$ cat config.mk
export PLATFORM = ihp-sg13g2
export DESIGN_NAME = result_seg_encoder
export DESIGN_NICKNAME = d
export VERILOG_FILES = /design/src/rtl/calc_seg_pkg.sv /design/src/rtl/bin2bcd_seq.sv /design/src/rtl/result_seg_encoder.sv
export SDC_FILE = /design/constraint.sdc
export NUM_CORES = 1
export LEC_CHECK = 0
export BUFFER_PORTS_ARGS = -buffer_cell sg13g2_buf_2
export CORE_ASPECT_RATIO = 1.5
export CORE_MARGIN = 30
export CORE_UTILIZATION = 28
export CTS_BUF_LIST = sg13g2_buf_8 sg13g2_buf_16
export CTS_CLUSTER_SIZE = 8
export DETAILED_ROUTE_END_ITERATION = 10
export GPL_TIMING_DRIVEN = 1
export PLACE_DENSITY = 0.44
export RECOVER_POWER = 25
export SETUP_SLACK_MARGIN = 0.2
export SYNTH_ARGS = -nofsm -noshare
export SYNTH_HDL_FRONTEND = slang
export SYNTH_SLANG_ARGS = --single-unit
export TNS_END_PERCENT = 10
$ cat constraint.sdc
create_clock -name clk -period 1.5 [get_ports clk]
set_input_delay 0.3 -clock clk [delete_from_list [all_inputs] [get_ports clk]]
set_output_delay 0.3 -clock clk [all_outputs]
set_load 0.1 [all_outputs]
$ cat src/rtl/calc_seg_pkg.sv
// Shared constants, digit table and FSM state type for the result-to-segment path.
// Latency: none (package only).
// Backpressure: not applicable.
package calc_seg_pkg;

  localparam logic [7:0] SEG_BLANK = 8'h00;
  localparam logic [7:0] SEG_MINUS = 8'h40;
  localparam logic [7:0] SEG_E     = 8'h79;

  // Segment codes {dp,g,f,e,d,c,b,a}; entry 0 is the rightmost element of the packed array.
  localparam logic [9:0][7:0] DIGIT_CODES = {
    8'h6F, 8'h7F, 8'h07, 8'h7D, 8'h6D, 8'h66, 8'h4F, 8'h5B, 8'h06, 8'h3F
  };

  typedef enum logic [1:0] {
    IDLE,
    CONV,
    ENC
  } state_t;

  // Non-decimal nibbles cannot occur for in-range values; show E if one ever does.
  function automatic logic [7:0] digit_seg(input logic [3:0] d);
    logic [7:0] code;
    code = SEG_E;
    if (d <= 4'd9) code = DIGIT_CODES[d];
    return code;
  endfunction

endpackage

$ cat src/rtl/bin2bcd_seq.sv
// Iterative double-dabble converter: N_ITER-bit magnitude to three BCD nibbles.
// Latency: one step per input bit; bcd is final after N_ITER steps following load.
// Backpressure: none; the caller sequences load and step.
module bin2bcd_seq #(
  parameter int N_ITER = 10
) (
  input  logic              clk,
  input  logic              rst,
  input  logic              load,
  input  logic              step,
  input  logic [N_ITER-1:0] mag,
  output logic [11:0]       bcd
);

  logic [N_ITER-1:0] bin_sr;
  logic [11:0]       bcd_sr;
  logic [11:0]       bcd_adj;

  // Add 3 to every nibble that would reach 10 or more after the next doubling.
  always_comb begin
    bcd_adj = bcd_sr;
    for (int i = 0; i < 3; i++) begin
      if (bcd_sr[i*4 +: 4] >= 4'd5) bcd_adj[i*4 +: 4] = bcd_sr[i*4 +: 4] + 4'd3;
    end
  end

  // Load clears the BCD side; each step shifts the adjusted BCD and binary as one word.
  always_ff @(posedge clk) begin
    if (rst) begin
      bin_sr <= '0;
      bcd_sr <= '0;
    end else if (load) begin
      bin_sr <= mag;
      bcd_sr <= '0;
    end else if (step) begin
      {bcd_sr, bin_sr} <= {bcd_adj, bin_sr} << 1;
    end
  end

  assign bcd = bcd_sr;

endmodule

$ cat src/rtl/result_seg_encoder.sv
// Signed result to three 7-segment digit codes with sign, blanking and overflow (EEE).
// Latency: 11 edges from the accepting start edge to the done pulse; seg holds between conversions.
// Backpressure: start is only sampled in IDLE; requests while busy are dropped, not queued.
module result_seg_encoder
  import calc_seg_pkg::*;
#(
  parameter int W_IN   = 11,
  parameter int N_ITER = 10
) (
  input  logic            clk,
  input  logic            rst,
  input  logic            start,
  input  logic [W_IN-1:0] val,
  output logic            busy,
  output logic            done,
  output logic [23:0]     seg
);

  localparam int CNT_W = (N_ITER > 1) ? $clog2(N_ITER) : 1;
  localparam logic [CNT_W-1:0] CNT_LAST = CNT_W'(N_ITER - 1);
  localparam logic signed [W_IN-1:0] VAL_MAX = W_IN'(999);
  localparam logic signed [W_IN-1:0] VAL_MIN = W_IN'(-99);

  state_t            state;
  logic [CNT_W-1:0]  cnt;
  logic              neg_q;
  logic              oor_q;
  logic              out_of_range;
  logic [N_ITER-1:0] mag_in;
  logic              load;
  logic              step;
  logic [11:0]       bcd;
  logic [23:0]       seg_next;

  // Range flag and magnitude come straight from val; both are captured on the accepting edge.
  always_comb begin
    out_of_range = ($signed(val) > VAL_MAX) || ($signed(val) < VAL_MIN);
    mag_in       = N_ITER'(val[W_IN-1] ? (~val + W_IN'(1)) : val);
  end

  assign load = (state == IDLE) && start;
  assign step = (state == CONV);

  bin2bcd_seq #(
    .N_ITER(N_ITER)
  ) u_bcd (
    .clk (clk),
    .rst (rst),
    .load(load),
    .step(step),
    .mag (mag_in),
    .bcd (bcd)
  );

  // Build the display word: blank leading zeros, place the minus sign, or force EEE.
  always_comb begin
    logic [3:0] h, t, u;
    logic [7:0] d2, d1, d0;
    h  = bcd[11:8];
    t  = bcd[7:4];
    u  = bcd[3:0];
    d0 = digit_seg(u);
    d1 = (h == 4'd0 && t == 4'd0) ? SEG_BLANK : digit_seg(t);
    d2 = (h == 4'd0) ? SEG_BLANK : digit_seg(h);
    if (neg_q) begin
      // Negative in-range values are at most two digits, so h is always zero here.
      if (t != 4'd0) begin
        d2 = SEG_MINUS;
      end else begin
        d2 = SEG_BLANK;
        d1 = SEG_MINUS;
      end
    end
    seg_next = {d2, d1, d0};
    if (oor_q) seg_next = {SEG_E, SEG_E, SEG_E};
  end

  // Control FSM with registered busy/done/seg; seg only changes on the ENC edge or reset.
  always_ff @(posedge clk) begin
    if (rst) begin
      state <= IDLE;
      cnt   <= '0;
      neg_q <= 1'b0;
      oor_q <= 1'b0;
      busy  <= 1'b0;
      done  <= 1'b0;
      seg   <= '0;
    end else begin
      done <= 1'b0;
      case (state)
        IDLE: begin
          if (start) begin
            neg_q <= val[W_IN-1];
            oor_q <= out_of_range;
            cnt   <= '0;
            busy  <= 1'b1;
            state <= CONV;
          end
        end
        CONV: begin
          if (cnt == CNT_LAST) state <= ENC;
          else                 cnt   <= cnt + CNT_W'(1);
        end
        ENC: begin
          seg   <= seg_next;
          done  <= 1'b1;
          busy  <= 1'b0;
          state <= IDLE;
        end
        default: state <= IDLE;
      endcase
    end
  end

endmodule

==> summary.txt, run 1 <==
Outcome
  – Outcome: finished, violations left
  – Failing checks: max-fanout violations

Clocking
  – Clock Latency Late Sink: 310 ps
  – TritonCTS clock tree: done
  – Num CTS Buffers: 17
  – Hold-fix buffers at CTS: 0
  – Clock root cell: buf_8
  – H-tree Lvls: 4
  – Worst-case clock buffer depth: 2
  – Reg clk slew, reported paths: 30 ps
  – CTS sink count: 74

Place
  – Pre-CTS setup slack: 100 ps
  – IO buf count: 36
  – Final GP Congestion: 0.494
  – Post-DP HPWL: 11100 um
  – Dpl cells: 571

Global routing
  – First-pass GRT wire length: 21600 um
  – Tot GR Track Use: 0.0391
  – Largest net degree at the start of global routing: 17
  – Final global-route overflow total: 0
  – Vias in the first global route: 3369
  – Initial antenna violation count: 0

Routing
  – Routed vias: 3379
  – Number of DRC markers in iteration 0: 140
  – Initial DRT Pass Iterations: 4
  – Routed WL: 14000 um
  – Metal2 wire length: 7860 um
  – DRT antenna net count: 0
  – Metal3 wire len: 5770 um
  – Routed vias/inst: 5.68
  – Metal4 wire length: 328 um
  – DR WL/cell: 23.5 um
  – DR DRC count: 0

Finish
  – Share of layout cells above drive strength 1: 0.103
  – # diodes: 0
  – Area delta synth->final: 18.9%
  – Fin util: 0.339
  – NumNets Final: 605
  – Non-Filler Instances: 595

Floorplanning
  – Chip Width: 193 um
  – Tapcells: 0
  – Row cnt: 52
  – Core box area: 0.0259 mm2
  – I/O pins: 40
  – Initial Util: 0.285
  – Die Area: 0.0499 mm2
  – Die H: 259 um

STA
  – Setup slack after layout: 161 ps
  – Final hold viol count: 0
  – Max-slew violation count: 0
  – Tcrit/Tclk final: 0.893
  – Unrepaired setup endpoints after global routing: yes
  – Peak Freq: 0.747 GHz
  – Max-fanout violation count: 1
  – Setup TNS: 0 ps
  – Clock Skew: 28.5 ps
  – Setup-failing EPs final: 0
  – Worst Tran Pin Value: 430 ps
  – Tmin final: 1340 ps
  – Headroom to the max-slew limit: 0.828

Synth
  – Synth top area share: 0.490
  – Synth top area cells: dfrbpq_1 (49%), o21ai_1 (6.8%), a21oi_1 (6.5%)
  – Synthesized flop and latch total: 74
  – Post-synth top flop: dfrbpq_1
  – Register area share after synthesis: 0.490
  – Synth cell count leaders: dfrbpq_1 (74), o21ai_1 (55), a21oi_1 (53)
  – Synth Cell Area: 0.00739 mm2
  – Synth cell types: 39
  – Leading area contributor after synthesis: dfrbpq_1
  – Most numerous cell in the Yosys netlist: dfrbpq_1
  – Syn_area_per_cell: 15.9 um2
  – Mapped Cells: 466
  – Yosys warns: 1

Hold path
  – Hold Path Class: input port to flip-flop

Worst setup path
  – CP Launch Type: flip-flop
  – Critical Path Sink Type: flip-flop
  – Data arrival, critical path: 1510 ps
  – Critical Path Fanout Max: 8
  – CP max stage delay: 280 ps
  – CP Class: flip-flop to flip-flop
  – Slowest-stage cell, CP: a22oi_1
  – Required @ worst endpoint: 1670 ps
  – CP cell instances: nor2b_1 > buf_1 > o21ai_1 > a22oi_1 > nand3b_1 > nand4_1

Power and ir drop
  – Cell area power density: 603 mW/mm2
  – Max VDD drop: 8300 uV
  – Lkg Pwr: 1.10 uW

Flow run
  – Max-Cap Viols: 0
[worst max-delay path, delay by kind of cell, from the launching register on]
kind                   cells  cell delay (ps)
and+or+nand+nor            3              450
buffers and inverters      1              190
AOI/OAI and AO/OA          2              360
DFF                        1              230
[report_power, final]
group          internal (uW)  switching, uW
Combinational           99.3            208
Sequential              2690           26.4
Clock                   1610            666
Total                   4400            900
[cell type report]
type                            count  area, um2
Fill cell                        1743      17200
Sequential cell                    74       3630
Multi-Input combinational cell    316       3050
Clock buffer                       17        749
Timing Repair Buffer               73        597
Tie cell                           77        559
Inverter                           32        178
Clock inverter                      6       32.7
[metal layers]
metal,GRT usage,vias up,part of all wire
Metal5,0,-,0
Metal4,0.00135,0,0.024
Metal3,0.0578,59,0.41
Metal2,0.102,1495,0.56
Metal1,-,1825,-
[path summary, 6_finish.rpt]
kind	endpoint	slack [ps]	depth (start not counted)	from
setup / recovery	flip-flop	160	6	state[0]
hold / removal	seg[2]	180	2	rst
setup reg to reg	flip-flop	160	6	state[0]
hold reg to reg	seg[3]	270	2	flip-flop
[timing repair]
action / CTS / global route
endpoints found under the hold margin: 0 / 0
endpoints found under the setup margin: 12 / 19
pin swaps: 2 / 2
setup buffers: 0 / 1
resized for setup: 1 / 1
[per-stage QoR]
stage / hold slack, ps / total power (uW) / instance area, um2
floorplan: 256 / 3000 / 7940
global placement: 260 / 3050 / 8020
detailed placement: 263 / 3050 / 8020
CTS: 170 / 5370 / 8810
global route: 160 / 5520 / 8790
finish: 180 / 5300 / 8790
[cell families after synthesis]
group / after synthesis / share of synthesized area
AND/OR/NAND/NOR: 158 / 0.192
AO/OA/AOI/OAI: 142 / 0.190
flip-flops: 74 / 0.490
buffers and inverters: 74 / 0.0930
XOR/XNOR: 13 / 0.0255
multiplexers: 3 / 0.00736
other: 2 / 0.00196
[placed cells by master, fill, tap and decap left out, drive strengths merged, types with 4 or more instances in the layout]
master,count
nand3b,5
a21o,13
xnor2,10
or4,5
dfrbpq,74
a22oi,13
nand3,6
o21ai,55
nand4,8
nand2,41
nor2,35
nand2b,6
or2,7
tiehi,74
nor3,11
and2,15
inv,38
nor2b,7
nor4,4
buf,90
a21oi,55
a221oi,6
No activity file was read; power rests on OpenSTA's default activity.
==> inputs of run 2 (changes only) <==
Settings changed: BUFFER_PORTS_ARGS -buffer_cell sg13g2_buf_2 to not set, DONT_BUFFER_PORTS set to 1, PLACE_DENSITY 0.44 to 0.42, RECOVER_POWER 25 to not set.
==> summary.txt, run 2 (synthesis gave the netlist of run 1 again) <==
Outcome
  – Outcome: finished, violations left (unchanged)
  – Failing checks: max-fanout violations (unchanged)

Finish
  – Share of layout cells above drive strength 1: 0.0789 (was 0.103)
  – # diodes: 0 (unchanged)
  – Area delta synth->final: 16.2% (was 18.9%)
  – Commonest cells after routing, fill and taps aside: tiehi (74), dfrbpq_1 (71), o21ai_1 (55) (was dfrbpq_1 (74), tiehi (74), o21ai_1 (55))
  – NumNets Final: 580 (was 605)
  – Commonest non-fill, non-tap cell in the layout: tiehi

Global routing
  – Tot GR Track Use: 0.0395 (was 0.0391)
  – First-pass GRT wire length: 21700 um (was 21600 um)
  – Initial antenna violation count: 0 (unchanged)
  – Vias in the first global route: 3265 (was 3369)
  – Final global-route overflow total: 0 (unchanged)
  – Largest net degree at the start of global routing: 24 (was 17)

Worst setup path
  – Internal reg-to-reg setup slack: 280 ps (was 160 ps)
  – Buf/Inv on CP: 2 (was 1)
  – CP max stage delay: 230 ps (was 280 ps)
  – Data arrival, critical path: 1400 ps (was 1510 ps)
  – Required @ worst endpoint: 1680 ps (was 1670 ps)
  – Slowest-stage cell, CP: dfrbpq_2 (was a22oi_1)
  – Critical path depth in cells: 6 (unchanged)
  – CP cell instances: nor2b_2 > buf_1 > buf_1 > a21o_1 > nand2_1 > or4_1 (was nor2b_1 > buf_1 > o21ai_1 > a22oi_1 > nand3b_1 > nand4_1)
  – CP Launch Type: flip-flop (unchanged)
  – Critical Path Sink Type: flip-flop (unchanged)
  – Reg2Reg Depth: 6 (unchanged)
  – R2R Path Start: state[0] (unchanged)
  – CP Class: flip-flop to flip-flop (unchanged)
  – Critical path's top delay family: simple AND/OR/NAND/NOR gates (unchanged)
  – Critical Path Fanout Max: 8 (unchanged)
  – CP most frequent cell: buf_1

Power and ir drop
  – Lkg Pwr: 1.11 uW (was 1.10 uW)
  – Cell area power density: 616 mW/mm2 (was 603 mW/mm2)
  – Max VDD drop: 5860 uV (was 8300 uV)

STA
  – Final hold viol count: 0 (unchanged)
  – Headroom to the max-slew limit: 0.809 (was 0.828)
  – Clock Skew: 6.00 ps (was 28.5 ps)
  – Unrepaired setup endpoints after global routing: no (was yes)
  – Worst Tran Pin Value: 478 ps (was 430 ps)
  – Tcrit/Tclk final: 0.812 (was 0.893)
  – Tmin final: 1220 ps (was 1340 ps)
  – Max-fanout violation count: 1 (unchanged)
  – Setup-failing EPs final: 0 (unchanged)
  – Final hold slack: 59.6 ps (was 180 ps)
  – Peak Freq: 0.821 GHz (was 0.747 GHz)
  – Max-slew violation count: 0 (unchanged)
  – Setup TNS: 0 ps (unchanged)

Place
  – Post-DP HPWL: 10900 um (was 11100 um)
  – Final GP Congestion: 0.497 (was 0.494)
  – IO buf count: 0 (was 36)

Routing
  – DRT antenna net count: 0 (unchanged)
  – DR DRC count: 0 (unchanged)
  – Routed vias: 3317 (was 3379)
  – DR WL/cell: 24.9 um (was 23.5 um)
  – Routed vias/inst: 5.82 (was 5.68)
  – Initial DRT Pass Iterations: 4 (unchanged)
  – Routed WL: 14200 um (was 14000 um)
  – Number of DRC markers in iteration 0: 181 (was 140)

Hold path
  – Worst min-delay path startpoint: rst (unchanged)
  – WHS Endpoint: cnt[3] (was seg[2])
  – Hold path depth: 1 (was 2)
  – Hold Path Class: input port to flip-flop (unchanged)

Floorplanning
  – Initial Util: 0.285 (unchanged)
  – Tapcells: 0 (unchanged)
  – Die H: 259 um (unchanged)
  – Die Area: 0.0499 mm2 (unchanged)
  – I/O pins: 40 (unchanged)
  – Chip Width: 193 um (unchanged)
  – Row cnt: 52 (unchanged)
  – Core box area: 0.0259 mm2 (unchanged)

Clocking
  – Clock root cell: buf_8 (unchanged)
  – Clock Latency Late Sink: 300 ps (was 310 ps)
  – Hold-fix buffers at CTS: 0 (unchanged)
  – TritonCTS clock tree: done (unchanged)
  – H-tree Lvls: 4 (unchanged)
  – Reg clk slew, reported paths: 30 ps (about the same)
  – CTS sink count: 74 (unchanged)
  – Worst-case clock buffer depth: 2 (unchanged)
  – Num CTS Buffers: 17 (unchanged)

Flow run
  – Max-Cap Viols: 0 (unchanged)
-- run 2: cell types whose count changed in the layout (fill, tap and decap cells not counted), sizes merged --
| cell | before | now |
|---|---|---|
| buf | 90 | 65 |
-- run 2: metrics by stage --
| step | util | std cells | setup WS [ps] | area, um2 | power (uW) |
|---|---|---|---|---|---|
| 4_1_cts | 0.328 | 560 | 181 | 8500 | 5350 |
| 3_5_place_dp | 0.296 | 534 | 94.6 | 7690 | 3020 |
| 6_report | 0.331 | 570 | 282 | 8590 | 5300 |
| 5_1_grt | 0.331 | 570 | 206 | 8590 | 5460 |
| 3_3_place_gp | 0.296 | 534 | 106 | 7690 | 3020 |
| 2_1_floorplan | - | 541 | 335 | 7940 | 3000 |
-- run 2: where the power goes --
part,internal (uW),switching (uW)
sequential,2700,35.6
combinational,93.1,187
clock,1610,676
-- run 2: worst reg2reg max path, stage delays in order (launching register included) --
cell	delay (ps)
dfrbpq_2	230
nor2b_2	150
buf_1	100
buf_1	110
a21o_1	180
nand2_1	120
or4_1	210
-- run 2: worst max-delay path by stage --
stage	slack (ps)	from	endpoint
final	280	state[0]	flip-flop
after detailed placement	90	state[0]	flip-flop
after global placement	110	state[0]	flip-flop
after CTS	180	state[0]	flip-flop
after floorplan	330	start	flip-flop
after global routing	210	state[1]	flip-flop
-- run 2: final cells by class --
| type | count | area (um2) |
|---|---|---|
| Tie cell | 77 | 559 |
| Multi-Input combinational cell | 316 | 3070 |
| Sequential cell | 74 | 3630 |
| Clock buffer | 17 | 749 |
| Timing Repair Buffer | 48 | 374 |
| Inverter | 32 | 178 |
| Clock inverter | 6 | 32.7 |
| Fill cell | 1744 | 17400 |
-- run 2: timing repair --
action,4_1_cts,5_1_grt
resized for setup,3,7
setup buffers,3,10
pin swaps,1,3
endpoints found under the setup margin,22,26
-- run 2: per-layer routing --
layer   vias to the layer above  wire (um)  share of wire  global-route usage
Metal3                       48       5700           0.40              0.0580
Metal2                     1494       8240           0.58               0.105
Metal5                        -          0              0                   0
Metal4                        0        242          0.017                   0
Metal1                     1775          -              -                   -
==> inputs of run 3 (changes only) <==
Clock period 1.5 ns to 1.2 ns, I/O delays scaled along.
==> summary.txt, run 3 (synthesis gave the netlist of run 1 again) <==
Power and ir drop
  – Cell area power density: 715 mW/mm2 (was 616 mW/mm2)
  – Lkg Pwr: 1.08 uW (was 1.11 uW)
  – Max VDD drop: 7060 uV (was 5860 uV)

STA
  – Headroom to the max-slew limit: 0.871 (was 0.809)
  – Peak Freq: 0.854 GHz (was 0.821 GHz)
  – Setup TNS: 0 ps (unchanged)
  – Unrepaired setup endpoints after global routing: yes (was no)
  – Tmin final: 1170 ps (was 1220 ps)
  – Worst Tran Pin Value: 325 ps (was 478 ps)
  – Clock Skew: 5.43 ps (was 6.00 ps)
  – Max-slew violation count: 0 (unchanged)
  – Tcrit/Tclk final: 0.976 (was 0.812)
  – Max-fanout violation count: 1 (unchanged)
  – Final hold slack: -2.93 ps (was 59.6 ps)
  – Final hold viol count: 2 (was 0)
  – Setup-failing EPs final: 0 (unchanged)

Finish
  – FILL cells: 1688 (was 1744)
  – Seq. cell area: 0.00364 mm2 (was 0.00363 mm2)
  – # diodes: 0 (unchanged)
  – Commonest non-fill, non-tap cell in the layout: tiehi (unchanged)
  – Non-Filler Instances: 621 (was 570)
  – Commonest cells after routing, fill and taps aside: tiehi (74), dfrbpq_1 (67), o21ai_1 (55) (was tiehi (74), dfrbpq_1 (71), o21ai_1 (55))
  – Footprint of the multi-input gates: 0.00320 mm2 (was 0.00307 mm2)
  – Area delta synth->final: 26.7% (was 16.2%)
  – Share of layout cells above drive strength 1: 0.195 (was 0.0789)
  – NumNets Final: 631 (was 580)

Routing
  – DRT antenna net count: 0 (unchanged)
  – DR WL/cell: 23.5 um (was 24.9 um)
  – Routed vias: 3447 (was 3317)
  – DR DRC count: 0 (unchanged)
  – Routed vias/inst: 5.55 (was 5.82)
  – Metal3 wire len: 5730 um (was 5700 um)
  – Metal4 wire length: 516 um (was 242 um)
  – Metal2 wire length: 8360 um (was 8240 um)
  – Routed WL: 14600 um (was 14200 um)
  – Number of DRC markers in iteration 0: 134 (was 181)
  – Initial DRT Pass Iterations: 4 (unchanged)

Outcome
  – Failing checks: negative hold slack, max-fanout violations (was max-fanout violations)
  – Outcome: finished, violations left (unchanged)

Worst setup path
  – CP cell instances: nand2b_2 > buf_2 > a221oi_1 > buf_2 > buf_1 > xnor2_1 > o21ai_1 (was nor2b_2 > buf_1 > buf_1 > a21o_1 > nand2_1 > or4_1)
  – Slowest-stage cell, CP: dfrbpq_2 (unchanged)
  – Required @ worst endpoint: 1370 ps (was 1680 ps)
  – Critical path's top delay family: buffers and inverters (was simple AND/OR/NAND/NOR gates)
  – CP Launch Type: flip-flop (unchanged)
  – Buf/Inv on CP: 3 (was 2)
  – CP max stage delay: 200 ps (was 230 ps)
  – Critical Path Sink Type: flip-flop (unchanged)
  – CP most frequent cell: buf_2 (was buf_1)
  – Data arrival, critical path: 1340 ps (was 1400 ps)
  – CP Class: flip-flop to flip-flop (unchanged)
  – Critical Path Fanout Max: 8 (unchanged)

Place
  – IO buf count: 0 (unchanged)
  – Dpl cells: 580 (was 534)
  – Final GP Congestion: 0.501 (was 0.497)
  – Post-DP HPWL: 11300 um (was 10900 um)

Flow run
  – Max-Cap Viols: 0 (unchanged)

Floorplanning
  – Row cnt: 52 (unchanged)
  – Core box area: 0.0259 mm2 (unchanged)
  – Chip Width: 193 um (unchanged)
  – Tapcells: 0 (unchanged)
  – Initial Util: 0.285 (unchanged)
  – Die Area: 0.0499 mm2 (unchanged)
  – I/O pins: 40 (unchanged)
  – Die H: 259 um (unchanged)

Clocking
  – Num CTS Buffers: 17 (unchanged)
  – Clock Latency Late Sink: 300 ps (about the same)
  – Clock root cell: buf_8 (unchanged)
  – H-tree Lvls: 4 (unchanged)
  – TritonCTS clock tree: done (unchanged)
  – CTS sink count: 74 (unchanged)
  – Worst-case clock buffer depth: 2 (unchanged)
  – Reg clk slew, reported paths: 30 ps (about the same)

Global routing
  – Initial antenna violation count: 0 (unchanged)
  – Largest net degree at the start of global routing: 21 (was 24)
  – Vias in the first global route: 3435 (was 3265)
  – Tot GR Track Use: 0.0411 (was 0.0395)
  – Final global-route overflow total: 0 (unchanged)
  – First-pass GRT wire length: 22500 um (was 21700 um)

Hold path
  – Hold Path Class: input port to flip-flop (unchanged)
-- run 3: cell type report --
cell class | instances | area share
flip-flops and latches | 74 | 0.388
multi-input cells | 316 | 0.341
repair buffers | 99 | 0.108
clock buffers | 17 | 0.0800
tie cells | 77 | 0.0597
inverters | 32 | 0.0192
clock inverters | 6 | 0.00349
-- run 3: final timing paths --
path,cells past startpoint,startpoint,to,slack [ps]
worst max-delay path,7,state[1],flip-flop,30
worst min-delay path,1,rst,u_bcd.bin_sr[0],-3
worst max register to register,7,state[1],flip-flop,30
worst min register to register,2,flip-flop,seg[3],270
-- run 3: timing repair --
item | 4_1_cts | 5_1_grt
hold buffers | 1 | 1
setup buffers | 12 | 4
endpoints found under the hold margin | 4 | 3
pin swaps | 11 | 43
setup endpoints to repair | 67 | 71
gates resized for setup | 16 | 54
-- run 3: stage by stage --
stage	cell area [um2]	worst slack, ps	total power, uW	util
6_report	9370	29.4	6700	0.361
5_1_grt	9370	-28.3	6930	0.361
4_1_cts	9080	66.5	6740	0.350
3_5_place_dp	8120	-34.9	3820	0.313
3_3_place_gp	8120	-14.0	3820	0.313
2_1_floorplan	7940	96.9	3750	-
-- run 3: routing by layer --
layer / share of wire / GRT usage
Metal2: 0.57 / 0.112
Metal3: 0.39 / 0.0580
Metal4: 0.035 / 0
Metal5: 0.00027 / 0
-- run 3: power breakdown --
part | internal, uW | switching (uW)
clock network | 2010 | 840
logic | 178 | 273
registers | 3370 | 29.5
